`config.mk`:
```
export PLATFORM = ihp-sg13g2
export DESIGN_NAME = game_screen_sequencer_flat
export DESIGN_NICKNAME = d
export VERILOG_FILES = /design/src/rtl/game_screen_sequencer_if.sv /design/src/rtl/game_screen_sequencer.sv /design/src/flat_wrapper.sv
export SDC_FILE = /design/constraint.sdc
export NUM_CORES = 1
export LEC_CHECK = 0
export BUFFER_PORTS_ARGS = -buffer_cell sg13g2_buf_4
export CORE_MARGIN = 20
export CORE_UTILIZATION = 40
export DETAILED_ROUTE_END_ITERATION = 16
export PLACE_DENSITY = 0.59
export SETUP_SLACK_MARGIN = 0.1
export SLEW_MARGIN = 20
export SYNTH_ARGS = -nofsm -noshare
export SYNTH_HDL_FRONTEND = slang
export SYNTH_SLANG_ARGS = --single-unit
```
`constraint.sdc`:
```
create_clock -name clk -period 1.2 [get_ports clk]
set_input_delay 0 -clock clk [delete_from_list [all_inputs] [get_ports clk]]
set_output_delay 0 -clock clk [all_outputs]
set_load 0.005 [all_outputs]
```
`src/rtl/game_screen_sequencer_if.sv`:
```
// Screen sequencer bus: raw controls in, screen selection and blanking out.
interface game_screen_sequencer_if;
  logic       sw;
  logic       btnR;
  logic       btnL;
  logic       frame_tick;
  logic [3:0] screen_idx;
  logic       blank;
  logic       active;
  logic       at_last;
  logic       change;

  modport master (
    output sw, btnR, btnL, frame_tick,
    input  screen_idx, blank, active, at_last, change
  );

  modport slave (
    input  sw, btnR, btnL, frame_tick,
    output screen_idx, blank, active, at_last, change
  );
endinterface

```
`src/rtl/game_screen_sequencer.sv`:
```
// OLED screen page sequencer: synchronized/debounced buttons, forward/back
// navigation with optional wrap, optional auto-advance and frame-aligned blanking.
module game_screen_sequencer #(
  parameter int NUM_SCREENS     = 13,
  parameter int DEBOUNCE_CYCLES = 16,
  parameter int BLANK_FRAMES    = 4,
  parameter int AUTO_FRAMES     = 0,
  parameter int WRAP            = 1
) (
  input  logic                   clk,
  input  logic                   reset,
  game_screen_sequencer_if.slave bus
);
  localparam int DW = $clog2(DEBOUNCE_CYCLES + 1);
  localparam int BW = (BLANK_FRAMES > 0) ? $clog2(BLANK_FRAMES + 1) : 1;
  localparam int AW = (AUTO_FRAMES > 0) ? $clog2(AUTO_FRAMES + 1) : 1;
  localparam logic [DW-1:0] DCNT_MAX = DW'(DEBOUNCE_CYCLES - 1);
  localparam logic [BW-1:0] BCNT_MAX = BW'(BLANK_FRAMES - 1);
  localparam logic [AW-1:0] FCNT_MAX = AW'(AUTO_FRAMES - 1);
  localparam logic [3:0]    IDX_LAST = 4'(NUM_SCREENS - 1);

  typedef enum logic [1:0] {IDLE, SHOW, BLANK} state_t;

  logic [1:0]         r_sw_s;
  logic [1:0]         r_btn_s1, r_btn_s2;   // bit 0 = btnR, bit 1 = btnL
  logic [1:0]         r_acc, r_acc_d;
  logic [1:0][DW-1:0] r_dcnt;
  state_t             r_state;
  logic [3:0]         r_idx;
  logic               r_blank, r_active, r_change;
  logic [BW-1:0]      r_bcnt;
  logic [AW-1:0]      r_fcnt;

  logic       w_sw, w_pn, w_pp, w_auto, w_last, w_first, w_ev;
  logic [3:0] w_tgt, w_next, w_prev;
  logic       w_next_ok, w_prev_ok;

  assign w_sw   = r_sw_s[1];
  assign w_pn   = r_acc[0] & ~r_acc_d[0];
  assign w_pp   = r_acc[1] & ~r_acc_d[1];
  assign w_auto = (AUTO_FRAMES != 0) && bus.frame_tick && (r_fcnt == FCNT_MAX);

  assign w_last    = (r_idx == IDX_LAST);
  assign w_first   = (r_idx == 4'd0);
  assign w_next    = w_last  ? 4'd0     : r_idx + 4'd1;
  assign w_prev    = w_first ? IDX_LAST : r_idx - 4'd1;
  assign w_next_ok = !w_last  || (WRAP != 0);
  assign w_prev_ok = !w_first || (WRAP != 0);

  // Event arbitration: a lone button wins; a double press cancels everything,
  // auto only fires when no button is pressed.
  always_comb begin
    w_ev  = 1'b0;
    w_tgt = r_idx;
    if (w_pn && !w_pp) begin
      w_ev  = w_next_ok;
      w_tgt = w_next;
    end else if (w_pp && !w_pn) begin
      w_ev  = w_prev_ok;
      w_tgt = w_prev;
    end else if (!w_pn && !w_pp && w_auto) begin
      w_ev  = w_next_ok;
      w_tgt = w_next;
    end
  end

  // Input synchronizers and button debounce (accepted level flips after a
  // full run of disagreeing synced samples).
  always_ff @(posedge clk or posedge reset) begin
    if (reset) begin
      r_sw_s   <= '0;
      r_btn_s1 <= '0;
      r_btn_s2 <= '0;
      r_acc    <= '0;
      r_acc_d  <= '0;
      r_dcnt   <= '0;
    end else begin
      r_sw_s   <= {r_sw_s[0], bus.sw};
      r_btn_s1 <= {bus.btnL, bus.btnR};
      r_btn_s2 <= r_btn_s1;
      r_acc_d  <= r_acc;
      for (int b = 0; b < 2; b++) begin
        if (r_btn_s2[b] != r_acc[b]) begin
          if (r_dcnt[b] == DCNT_MAX) begin
            r_acc[b]  <= r_btn_s2[b];
            r_dcnt[b] <= '0;
          end else begin
            r_dcnt[b] <= r_dcnt[b] + 1'b1;
          end
        end else begin
          r_dcnt[b] <= '0;
        end
      end
    end
  end

  // Screen FSM with registered outputs; disable overrides every state.
  always_ff @(posedge clk or posedge reset) begin
    if (reset) begin
      r_state  <= IDLE;
      r_idx    <= 4'd0;
      r_blank  <= 1'b1;
      r_active <= 1'b0;
      r_change <= 1'b0;
      r_bcnt   <= '0;
      r_fcnt   <= '0;
    end else begin
      r_change <= 1'b0;
      if (!w_sw) begin
        r_state  <= IDLE;
        r_idx    <= 4'd0;
        r_blank  <= 1'b1;
        r_active <= 1'b0;
        r_bcnt   <= '0;
        r_fcnt   <= '0;
        r_change <= (r_idx != 4'd0);
      end else begin
        case (r_state)
          IDLE: begin
            r_state  <= SHOW;
            r_blank  <= 1'b0;
            r_active <= 1'b1;
            r_fcnt   <= '0;
          end
          SHOW: begin
            if (w_ev) begin
              r_idx    <= w_tgt;
              r_change <= 1'b1;
              r_fcnt   <= '0;
              if (BLANK_FRAMES != 0) begin
                r_state <= BLANK;
                r_blank <= 1'b1;
                r_bcnt  <= '0;
              end
            end else if ((AUTO_FRAMES != 0) && bus.frame_tick) begin
              r_fcnt <= (r_fcnt == FCNT_MAX) ? '0 : r_fcnt + 1'b1;
            end
          end
          BLANK: begin
            if (bus.frame_tick) begin
              if (r_bcnt == BCNT_MAX) begin
                r_state <= SHOW;
                r_blank <= 1'b0;
                r_bcnt  <= '0;
                r_fcnt  <= '0;
              end else begin
                r_bcnt <= r_bcnt + 1'b1;
              end
            end
          end
          default: r_state <= IDLE;
        endcase
      end
    end
  end

  assign bus.screen_idx = r_idx;
  assign bus.blank      = r_blank;
  assign bus.active     = r_active;
  assign bus.change     = r_change;
  assign bus.at_last    = (r_idx == IDX_LAST);
endmodule

```
`src/flat_wrapper.sv`:
```
// flat-port wrapper written by rule: the top's interface ports become plain ports
module game_screen_sequencer_flat 
#(
  parameter int NUM_SCREENS     = 13,
  parameter int DEBOUNCE_CYCLES = 16,
  parameter int BLANK_FRAMES    = 4,
  parameter int AUTO_FRAMES     = 0,
  parameter int WRAP            = 1
)
  (clk, reset, bus_sw, bus_btnR, bus_btnL, bus_frame_tick, bus_screen_idx, bus_blank, bus_active, bus_at_last, bus_change);
  game_screen_sequencer_if bus_i ();
  input  logic clk;
  input  logic reset;
  input wire logic [$bits(bus_i.sw)-1:0] bus_sw;
  input wire logic [$bits(bus_i.btnR)-1:0] bus_btnR;
  input wire logic [$bits(bus_i.btnL)-1:0] bus_btnL;
  input wire logic [$bits(bus_i.frame_tick)-1:0] bus_frame_tick;
  output wire logic [$bits(bus_i.screen_idx)-1:0] bus_screen_idx;
  output wire logic [$bits(bus_i.blank)-1:0] bus_blank;
  output wire logic [$bits(bus_i.active)-1:0] bus_active;
  output wire logic [$bits(bus_i.at_last)-1:0] bus_at_last;
  output wire logic [$bits(bus_i.change)-1:0] bus_change;
  assign bus_i.sw = bus_sw;
  assign bus_i.btnR = bus_btnR;
  assign bus_i.btnL = bus_btnL;
  assign bus_i.frame_tick = bus_frame_tick;
  assign bus_screen_idx = bus_i.screen_idx;
  assign bus_blank = bus_i.blank;
  assign bus_active = bus_i.active;
  assign bus_at_last = bus_i.at_last;
  assign bus_change = bus_i.change;
  game_screen_sequencer #(.NUM_SCREENS(NUM_SCREENS), .DEBOUNCE_CYCLES(DEBOUNCE_CYCLES), .BLANK_FRAMES(BLANK_FRAMES), .AUTO_FRAMES(AUTO_FRAMES), .WRAP(WRAP)) u_core (.clk(clk), .reset(reset), .bus(bus_i));
endmodule
```
==> results of run 1 <==
## critical path, delay by kind of cell, from the launching register on
kind	cells	cell delay, ns
and+or+nand+nor	3	0.36
DFF	1	0.21
xor gates and xnor gates	1	0.12
buffers and inverters	1	0.14
AOI/OAI and AO/OA	1	0.06
## how the worst max path moves through the flow
stage / start / to / slack, ns
floorplan: u_core.r_acc[1]$_DFFE_PP0P_ / u_core.bus.screen_idx[2]$_DFFE_PP0P_ / 0.25
global placement: u_core.r_acc[0]$_DFFE_PP0P_ / u_core.bus.screen_idx[2]$_DFFE_PP0P_ / 0.16
detailed placement: u_core.r_acc[0]$_DFFE_PP0P_ / u_core.bus.screen_idx[1]$_DFFE_PP0P_ / 0.07
CTS: u_core.r_acc[0]$_DFFE_PP0P_ / u_core.bus.screen_idx[0]$_DFFE_PP0P_ / 0.11
global route: u_core.r_acc[0]$_DFFE_PP0P_ / u_core.bus.screen_idx[0]$_DFFE_PP0P_ / 0.11
finish: u_core.r_acc[0]$_DFFE_PP0P_ / u_core.bus.screen_idx[0]$_DFFE_PP0P_ / 0.18
## per-layer routing
layer / vias up / GRT usage (%)
Metal5: - / 0
Metal4: 0 / 0
Metal3: 8 / 6.75
Metal2: 468 / 9.86
Metal1: 574 / -
## layout make-up
| cell class | count | area share, % |
|---|---|---|
| Sequential cell | 32 | 50.8 |
| Inverter | 7 | 1.23 |
| Clock buffer | 9 | 4.23 |
| Timing Repair Buffer | 27 | 10.8 |
| Multi-Input combinational cell | 100 | 32.9 |
## registers in the layout (all words and copies together), names as in the netlist
| register | flops |
|---|---|
| u_core.bus.active | 1 |
| u_core.bus.blank | 1 |
| u_core.bus.change | 1 |
| u_core.bus.screen_idx | 4 |
| u_core.r_acc | 2 |
| u_core.r_acc_d | 2 |
| u_core.r_bcnt | 3 |
| u_core.r_btn_s1 | 2 |
| u_core.r_btn_s2 | 2 |
| u_core.r_dcnt | 10 |
| u_core.r_state | 2 |
| u_core.r_sw_s | 2 |
## cell usage after synthesis (all sizes together)
cell and n:
xor2 4, buf 3, nand3 5, or2 1, inv 7, and2 3, and3 2, dfrbpq 32
nand2 10, nor2 15, nand2b 4, a21o 4, a22oi 1, nor3 4, or4 1, a21oi 11
o21ai 11, nand4 6, nor2b 8, xnor2 6, mux2 4
## repair_timing
item	in CTS	in global routing
endpoints found under the hold margin	3	0
setup buffers	0	2
pin swaps	0	1
gates resized for setup	1	2
hold buffers	3	0
setup endpoints to repair	4	4
## cell usage in the layout (no fill, tap or decap), types with 5 or more instances in the layout
master           count
sg13g2_a21oi_1      11
sg13g2_buf_1         8
sg13g2_buf_4        24
sg13g2_dfrbpq_1     31
sg13g2_inv_1         7
sg13g2_nand2_1      10
sg13g2_nand3_1       5
sg13g2_nand4_1       6
sg13g2_nor2_1       15
sg13g2_nor2b_1       5
sg13g2_o21ai_1      11
sg13g2_xnor2_1       6
## where the power goes
part           internal (µW)  switching (µW)
Combinational           36.0            33.9
Sequential              1470            15.7
Clock                    274             236
## cells by family (layout without fill, tap and decap cells)
logic type | Yosys count | count (layout) | share of synthesized area (%)
AOI/OAI and AO/OA | 27 | 27 | 9.81
muxes | 4 | 4 | 2.72
DFF | 32 | 32 | 58.9
xor gates and xnor gates | 10 | 10 | 5.45
and+or+nand+nor | 59 | 59 | 20.2
buffers and inverters | 10 | 43 | 2.93
## metrics by stage
step	hold slack [ns]	utilization, %	area (µm²)
floorplan	0.0322	-	2660
global placement	0.0924	47.1	2890
detailed placement	0.0925	47.1	2890
CTS	0.0548	50.0	3070
global route	0.0499	50.4	3090
finish	0.0653	50.4	3090
==> results.md, run 1 <==
### Global routing
* via count of the first global-routing pass: 1099
* number of antenna violations at the first check in global routing: 0
* first-pass GRT wire length: 6.43 mm
* total routing usage reported by global routing: 4.06%
* overflow left after global routing: 0
* pin count of the biggest net entering global routing: 9

### Worst hold path
* hold depth: 3
* type of the worst min-delay path: input port to flop
* Hold Path Origin: bus_frame_tick
* hold endpoint: u_core.r_bcnt[2]$_DFFE_PP0P_

### Setup path
* capturing point of the worst reg2reg path: u_core.bus.screen_idx[0]$_DFFE_PP0P_
* required arrival time at the worst endpoint: 1.28 ns
* biggest cell delay along the critical path: 0.21 ns
* depth of the worst register-to-register path: 6
* biggest fanout along the worst timing path: 8
* arrival time at the worst endpoint: 1.10 ns
* Crit Path Category: flop to flop
* critical path, cell by cell: nor2b_2 > xnor2_1 > nor2b_2 > buf_4 > nand4_1 > o21ai_1
* startpoint type of the worst setup path: flop
* critical-path cell with the highest stage delay: sg13g2_dfrbpq_2
* Worst path most repeated cell: sg13g2_nor2b_2
* launch point of the worst reg-to-reg path: u_core.r_acc[0]$_DFFE_PP0P_
* critical path capture point type: flop
* internal reg-to-reg setup slack: 0.18 ns

### Clock network
* CTS H-Tree Depth: 3
* number of buffers between clock root and the deepest sink: 2
* CTS sink cnt: 32
* library cell used as clock root buffer: sg13g2_buf_4
* clock latency on the worst-skew pair: 0.21 ns
* clock transition at the registers of the reported paths: 0.04 ns
* CTS tree: done
* number of clock buffers inserted by TritonCTS: 9

### Floorplanning
* standard-cell rows: 20
* top-level I/O count: 14
* Die Y: 122 µm
* horizontal die dimension: 122 µm
* well tap count: 0
* initial standard-cell utilization of the core: 43.4%
* placeable core region: 0.00613 mm²
* die area: 0.0148 mm²

### Route
* post-DR wirelength/cell: 21.7 µm
* top layer used by detailed routing: Metal4
* drt pass-1 iters: 4
* number of vias after detailed routing: 1050
* Metal2 WL: 1.97 mm
* sum of Metal4 wire segment lengths after detailed routing: 51 µm
* Total Wirelength: 3.80 mm
* Metal3 wire len: 1.78 mm
* count of routing violations after the opening detailed-route iteration: 64
* remaining number of nets flagged by the antenna check after routing: 0
* final routed DRC violation total: 0
* vias per inst: 6.00

### Final layout
* total inserted antenna cells: 0
* fin cells: 175
* Area Growth Syn to Fin: 16.0%
* proportion of layout cells with a drive suffix above 1: 17.7%
* sequential cell area: 0.00157 mm²
* # fillers: 356
* area of combinational cells with multiple inputs: 0.00102 mm²
* net count reported at finish: 183

### Status
* outcome: completed

### Placement
* I/O Buffers: 13
* placed wire-length estimate: 2.78 mm
* post-placement cell count: 161
* Routability Congestion: 0.472
* worst slack at placement: 0.0720 ns

### Pwr
* total power: 2060 µW
* power density over the cells: 668 mW/mm²
* cell leakage power: 0.204 µW
* worst-case vdd ir drop: 0.00449 V

### STA
* final worst-path setup slack: 0.183 ns
* worst-margin pin slew: 0.221 ns
* clock tree skew after final layout: 0.00517 ns
* pins over their fanout limit: 0
* shortest clock period the worst path allows after layout: 1.02 ns
* RSZ-0062 raised after global routing: no
* Rel. slew slack: 91.2%
* final worst path period share: 84.8%
* pins over their slew limit: 0
* count of endpoints failing setup in the final report: 0
* number of hold violations in the final report: 0
* sum of negative setup slack: 0 ns
* Fmax: 983 MHz

### Synth
* number of nets in the synthesized netlist: 148
* number of distinct standard cells referenced by the synthesized netlist: 25
* Synth warnings: 1
* post-synth top area share: 58.9%
* netlist area before placement: 0.00266 mm²
* register bit total from synthesis: 32
* proportion of synthesized chip area in sequential cells: 58.9%
* Mean Syn Cell Area: 18.8 µm²
* main area contributors after synthesis: sg13g2_dfrbpq_1 59%, sg13g2_nor2_1 4.1%, sg13g2_a21oi_1 3.7%
* library cell occupying the most area in the post-synthesis netlist: sg13g2_dfrbpq_1
* post-synthesis cell count: 142

### Job
* Max-cap violations: 0

Note: power is estimated with default switching activity, not from simulation.
==> inputs of run 2 (changes only) <==
Clock period 1.2 ns to 1.02 ns, I/O delays scaled along.
==> run 2 against run 1 <==
Net effect: critical path depth up 1; clock skew decreased by 0.0015 ns; highest routed layer unchanged; register-to-register slack got worse by 0.18 ns; first-iteration DRC count up 13%; via count grew 11%; the run now ends with negative setup slack unresolved; clock-buffer cell count up 7; sequential power is 18% higher; setup slack worse by 0.18 ns; sequential share of layout area down 3.7 points.
==> results.md, run 2 (synthesis gave the netlist of run 1 again) <==
### Final layout
* # fillers: 352, -1.1%
* most common cell after layout, fill and taps aside: sg13g2_dfrbpq_1
* total inserted antenna cells: 0, unchanged
* register with the most flip-flops: u_core.r_dcnt
* Largest register FFs: 10, unchanged
* proportion of layout cells with a drive suffix above 1: 22.2%, +4.5 points
* commonest cells after routing, fill and taps aside: 31 x sg13g2_dfrbpq_1, 25 x sg13g2_buf_1, 23 x sg13g2_buf_4
* Area Growth Syn to Fin: 25.0%
* fin cells: 198, +13%
* net count reported at finish: 199, +8.7%
* final core utilization: 54.3%, +3.9 points

### STA
* Fmax: 978 MHz, -0.48%
* sum of negative setup slack: -0.00228 ns, -0.00228 ns
* clock tree skew after final layout: 0.00372 ns, -0.00145 ns
* count of endpoints failing setup in the final report: 1, +1
* RSZ-0062 raised after global routing: yes
* shortest clock period the worst path allows after layout: 1.02 ns, +0.00488 ns
* worst-margin pin slew: 0.225 ns, +0.00407 ns
* pins over their slew limit: 0, unchanged
* number of hold violations in the final report: 0, unchanged
* pins over their fanout limit: 0, unchanged
* final worst-path setup slack: -0.00228 ns, -0.185 ns
* final worst path period share: 100%, +15 points
* Rel. slew slack: 91.0%, -0.16 points

### Clock network
* CTS H-Tree Depth: 3, unchanged
* clock transition at the registers of the reported paths: 0.04 ns, about the same
* CTS tree: done
* number of buffers between clock root and the deepest sink: 2, unchanged
* clock latency on the worst-skew pair: 0.22 ns, about the same
* library cell used as clock root buffer: sg13g2_buf_4
* number of clock buffers inserted by TritonCTS: 9, unchanged
* CTS sink cnt: 32, unchanged

### Floorplanning
* die area: 0.0148 mm², unchanged
* placeable core region: 0.00613 mm², unchanged
* standard-cell rows: 20, unchanged
* Die Y: 122 µm, unchanged
* top-level I/O count: 14, unchanged
* initial standard-cell utilization of the core: 43.4%, unchanged
* horizontal die dimension: 122 µm, unchanged
* well tap count: 0, unchanged

### Job
* Max-cap violations: 0, unchanged

### Route
* remaining number of nets flagged by the antenna check after routing: 0, unchanged
* Total Wirelength: 4.20 mm, +11%
* Metal3 wire len: 1.89 mm, +6.4%
* post-DR wirelength/cell: 21.2 µm, -2.2%
* drt pass-1 iters: 4, unchanged
* sum of Metal4 wire segment lengths after detailed routing: 192 µm, +280%
* Metal2 WL: 2.12 mm, +7.7%
* number of vias after detailed routing: 1170, +11%
* final routed DRC violation total: 0, unchanged
* count of routing violations after the opening detailed-route iteration: 72, +13%
* vias per inst: 5.91, -1.5%

### Setup path
* critical-path cell with the highest stage delay: sg13g2_dfrbpq_1
* biggest fanout along the worst timing path: 3, -5
* Worst Path Buf+Inv: 2, +1
* startpoint type of the worst setup path: flop
* critical path capture point type: flop
* biggest cell delay along the critical path: 0.19 ns, -0.02 ns
* critical path, cell by cell: nor2b_2 > buf_1 > nand4_1 > buf_2 > o21ai_1 > and3_1 > nor3_2
* required arrival time at the worst endpoint: 1.12 ns, -0.16 ns
* crit-path leading delay family: simple AND/OR/NAND/NOR gates
* arrival time at the worst endpoint: 1.12 ns, +0.02 ns
* Crit Path Category: flop to flop

### Pwr
* worst-case vdd ir drop: 0.00737 V, +64%
* power density over the cells: 759 mW/mm², +14%
* total power: 2530 µW, +23%
* cell leakage power: 0.191 µW, -6.2%

### Global routing
* total routing usage reported by global routing: 4.35%, +0.28 points
* pin count of the biggest net entering global routing: 9, unchanged
* number of antenna violations at the first check in global routing: 0, unchanged
* via count of the first global-routing pass: 1153, +4.9%
* first-pass GRT wire length: 6.75 mm, +5.0%
* overflow left after global routing: 0, unchanged

### Placement
* Routability Congestion: 0.472, about the same
* I/O Buffers: 13, unchanged
* post-placement cell count: 168, +4.3%
* placed wire-length estimate: 2.80 mm, +1.0%

### Worst hold path
* type of the worst min-delay path: input port to flop

### Status
* outcome: finished, violations left
* violated checks: negative setup slack

[run 2: changes by cell type in the layout (fill, tap and decap cells not counted), moves of 2 or more]
cell / change
sg13g2_buf_1: +17
sg13g2_buf_2: +5
sg13g2_nor3_2: +2
sg13g2_a21oi_2: +4
sg13g2_nor3_1: -2
sg13g2_a21oi_1: -4
[run 2: final cells by class]
cell class / instances / area [µm²] / share of cell area [%]
flip-flops and latches: 32 / 1570 / 47.1
repair buffers: 43 / 477 / 14.3
inverters: 7 / 38.1 / 1.14
clock buffers: 16 / 181 / 5.45
multi-input cells: 100 / 1060 / 31.9
[run 2: worst paths after layout]
kind | cells past startpoint | to | from | slack, ns
worst max-delay path | 7 | u_core.bus.screen_idx[2]$_DFFE_PP0P_ | u_core.r_acc[0]$_DFFE_PP0P_ | -0.002
worst min-delay path | 3 | u_core.r_bcnt[2]$_DFFE_PP0P_ | bus_frame_tick | 0.06
worst max register to register | 7 | u_core.bus.screen_idx[2]$_DFFE_PP0P_ | u_core.r_acc[0]$_DFFE_PP0P_ | -0.002
worst min register to register | 0 | u_core.r_btn_s2[0]$_DFF_PP0_ | u_core.r_btn_s1[0]$_DFF_PP0_ | 0.19
max in group asynchronous | 5 | u_core.r_bcnt[2]$_DFFE_PP0P_ | reset | 0.24
min in group asynchronous | 3 | u_core.r_btn_s1[0]$_DFF_PP0_ | reset | 0.40
[run 2: per-layer routing]
| layer | part of all wire (%) | global-route usage [%] | vias up |
|---|---|---|---|
| Metal1 | - | - | 619 |
| Metal2 | 50 | 10.8 | 518 |
| Metal3 | 45 | 7.00 | 33 |
| Metal4 | 4.6 | 0 | 0 |
| Metal5 | 0 | 0 | - |
[run 2: worst min-delay path, delay by kind of cell]
kind | cells | cell delay [ns]
AO/OA/AOI/OAI | 2 | 0.16
buffers and inverters | 1 | 0.08
[run 2: through the flow]
step | worst slack, ns | instance area [µm²] | hold WS, ns
6_report | -0.00228 | 3330 | 0.0622
3_5_place_dp | 0.0426 | 2950 | 0.0919
5_1_grt | -0.0433 | 3330 | 0.0537
3_3_place_gp | 0.0578 | 2950 | 0.0919
4_1_cts | 0.0972 | 3270 | 0.00870
2_1_floorplan | 0.101 | 2670 | 0.0322
[run 2: repair_timing]
item | CTS | global route
endpoints found under the hold margin | 3 | 1
hold buffers | 3 | 1
setup endpoints to repair | 4 | 12
setup buffers | 8 | 2
resized for setup | 6 | 8
pin swaps | 7 | 6
[run 2: where the power goes]
group | internal [µW] | switching (µW) | total (µW)
combinational | 45.0 | 43.8 | 88.8
clock | 399 | 297 | 696
sequential | 1730 | 17.8 | 1740
==> inputs of run 3 (changes only) <==
Settings changed: CTS_BUF_LIST from default to sg13g2_buf_2, GPL_ROUTABILITY_DRIVEN from default to 0, RECOVER_POWER from default to 100.
==> run 3 against run 2 <==
Net effect: the run now ends clean; power shrank 4.5%; clock power fell by 15%; cell count decreased by 0.51%; flip-flop and latch count did not move; maximum frequency increased by 2.4%; critical path depth unchanged; global-route usage fell by 0.13 points; critical path type unchanged; largest power group unchanged; highest routed layer unchanged.
==> results.md, run 3 (synthesis gave the netlist of run 1 again) <==
### Setup path
* biggest fanout along the worst timing path: 3, unchanged
* Crit Path Category: flop to flop
* depth of the worst register-to-register path: 7, unchanged
* critical path capture point type: flop
* arrival time at the worst endpoint: 1.12 ns, about the same
* required arrival time at the worst endpoint: 1.14 ns, +0.02 ns
* startpoint type of the worst setup path: flop

### Route
* number of vias after detailed routing: 1136, -2.9%
* count of routing violations after the opening detailed-route iteration: 60, -17%
* remaining number of nets flagged by the antenna check after routing: 0, unchanged
* final routed DRC violation total: 0, unchanged
* Total Wirelength: 4.11 mm, -2.3%
* drt pass-1 iters: 4, unchanged
* post-DR wirelength/cell: 20.8 µm, -1.8%
* vias per inst: 5.77, -2.4%

### STA
* final worst path period share: 97.9%, -2.3 points
* pins over their fanout limit: 0, unchanged
* Fmax: 1000 MHz, +2.4%
* clock tree skew after final layout: 0.00750 ns, +0.00378 ns
* shortest clock period the worst path allows after layout: 0.999 ns, -0.0235 ns
* worst-margin pin slew: 0.221 ns, -0.00439 ns
* pins over their slew limit: 0, unchanged
* RSZ-0062 raised after global routing: yes
* number of hold violations in the final report: 0, unchanged
* count of endpoints failing setup in the final report: 0, -1
* Rel. slew slack: 91.2%, +0.18 points

### Final layout
* area of combinational cells with multiple inputs: 0.00106 mm², unchanged
* most common cell after layout, fill and taps aside: sg13g2_dfrbpq_1
* final core utilization: 53.6%, -0.74 points
* Area Growth Syn to Fin: 23.3%
* commonest cells after routing, fill and taps aside: 31 x sg13g2_dfrbpq_1, 21 x sg13g2_buf_2, 18 x sg13g2_buf_1
* total inserted antenna cells: 0, unchanged
* net count reported at finish: 198, -0.50%
* proportion of layout cells with a drive suffix above 1: 19.8%, -2.4 points
* sequential cell area: 0.00157 mm², unchanged
* # fillers: 359, +2.0%
* register with the most flip-flops: u_core.r_dcnt
* post-layout instance area: 0.00328 mm², -1.4%
* Largest register FFs: 10, unchanged
* fin cells: 197, -0.51%

### Pwr
* worst-case vdd ir drop: 0.00651 V, -12%
* Power Internal: 2060 µW, -4.9%
* total power: 2420 µW, -4.5%
* cell leakage power: 0.190 µW, -0.50%
* Sequential Power Share: 71.8%, +2.8 points
* Comb power frac: 3.5%, about the same
* switching power total: 352 µW, -1.7%
* net switching fraction of the power: 14.6%, +0.40 points
* relative contribution of the clock network to total power: 24.6%, -2.9 points
* power density over the cells: 736 mW/mm², -3.1%

### Clock network
* number of buffers between clock root and the deepest sink: 2, unchanged
* CTS tree: done
* CTS sink cnt: 32, unchanged
* clock transition at the registers of the reported paths: 0.05 ns, about the same
* CTS H-Tree Depth: 3, unchanged
* clock latency on the worst-skew pair: 0.24 ns, +0.02 ns
* number of clock buffers inserted by TritonCTS: 9, unchanged
* library cell used as clock root buffer: sg13g2_buf_2

### Floorplanning
* Die Y: 122 µm, unchanged
* die area: 0.0148 mm², unchanged
* placeable core region: 0.00613 mm², unchanged
* top-level I/O count: 14, unchanged
* standard-cell rows: 20, unchanged
* initial standard-cell utilization of the core: 43.4%, unchanged
* horizontal die dimension: 122 µm, unchanged
* well tap count: 0, unchanged

### Global routing
* first-pass GRT wire length: 6.67 mm, -1.2%
* pin count of the biggest net entering global routing: 9, unchanged
* number of antenna violations at the first check in global routing: 0, unchanged
* via count of the first global-routing pass: 1145, -0.69%
* overflow left after global routing: 0, unchanged
* total routing usage reported by global routing: 4.22%, -0.13 points

### Placement
* placed wire-length estimate: 2.80 mm, unchanged
* placed cell area: 0.00295 mm², unchanged
* I/O Buffers: 13, unchanged
* post-placement cell count: 168, unchanged

### Worst hold path
* hold depth: 3, unchanged
* type of the worst min-delay path: input port to flop

### Job
* Max-cap violations: 0, unchanged

### Status
* outcome: completed

[run 3: worst paths after layout]
path,from,end,slack [ns]
min in group asynchronous,reset,u_core.r_btn_s1[0]$_DFF_PP0_,0.50
max in group asynchronous,reset,u_core.r_bcnt[2]$_DFFE_PP0P_,0.05
min reg2reg,u_core.r_btn_s1[0]$_DFF_PP0_,u_core.r_btn_s2[0]$_DFF_PP0_,0.20
max reg2reg,u_core.r_acc[0]$_DFFE_PP0P_,u_core.bus.screen_idx[2]$_DFFE_PP0P_,0.02
max,u_core.r_acc[0]$_DFFE_PP0P_,u_core.bus.screen_idx[2]$_DFFE_PP0P_,0.02
min,bus_frame_tick,u_core.r_bcnt[2]$_DFFE_PP0P_,0.04
[run 3: through the flow]
stage | setup WS, ns | hold slack, ns | TNS [ns]
after floorplan | 0.101 | 0.0322 | 0
after global placement | 0.0578 | 0.0919 | 0
after detailed placement | 0.0426 | 0.0919 | 0
after CTS | 0.0938 | 0.0258 | 0
after global routing | -0.0217 | 0.0183 | -0.0285
final | 0.0212 | 0.0416 | 0
[run 3: routing by layer]
layer | global-route usage, % | wire length (µm) | vias up
Metal1 | - | - | 612
Metal2 | 10.3 | 2240 | 507
Metal3 | 6.98 | 1820 | 17
Metal4 | 0 | 44 | 0
Metal5 | 0 | 0 | -
[run 3: power by group through the flow]
stage | Combinational (µW) | Sequential (µW) | Clock [µW]
final | 85.0 | 1740 | 595
after global routing | 94.0 | 1730 | 674
after CTS | 89.0 | 1730 | 616
after detailed placement | 78.3 | 1760 | 0
after global placement | 76.1 | 1760 | 0
after floorplan | 44.0 | 1760 | 0
[run 3: what timing repair did]
item                                    in CTS  in global routing
resized for setup                            6                  8
endpoints found under the setup margin       4                 12
pin swaps                                    7                  8
hold buffers                                 4                  0
endpoints found under the hold margin        4                  0
gates cloned                                 0                  0
setup buffers                                8                  1
[run 3: area by class of cell]
cell class	count	area share, %
sequential	32	47.8
multi-input combinational	100	32.4
timing repair buffer	42	14.3
clock buffer	16	4.42
inverter	7	1.16
[run 3: worst max-delay path, stage by stage (launching register included)]
cell             delay, ns
sg13g2_dfrbpq_1       0.19
sg13g2_nor2b_2        0.13
sg13g2_buf_1          0.09
sg13g2_nand4_1        0.13
sg13g2_buf_2          0.12
sg13g2_o21ai_1        0.05
sg13g2_and3_1         0.15
sg13g2_nor3_2         0.03
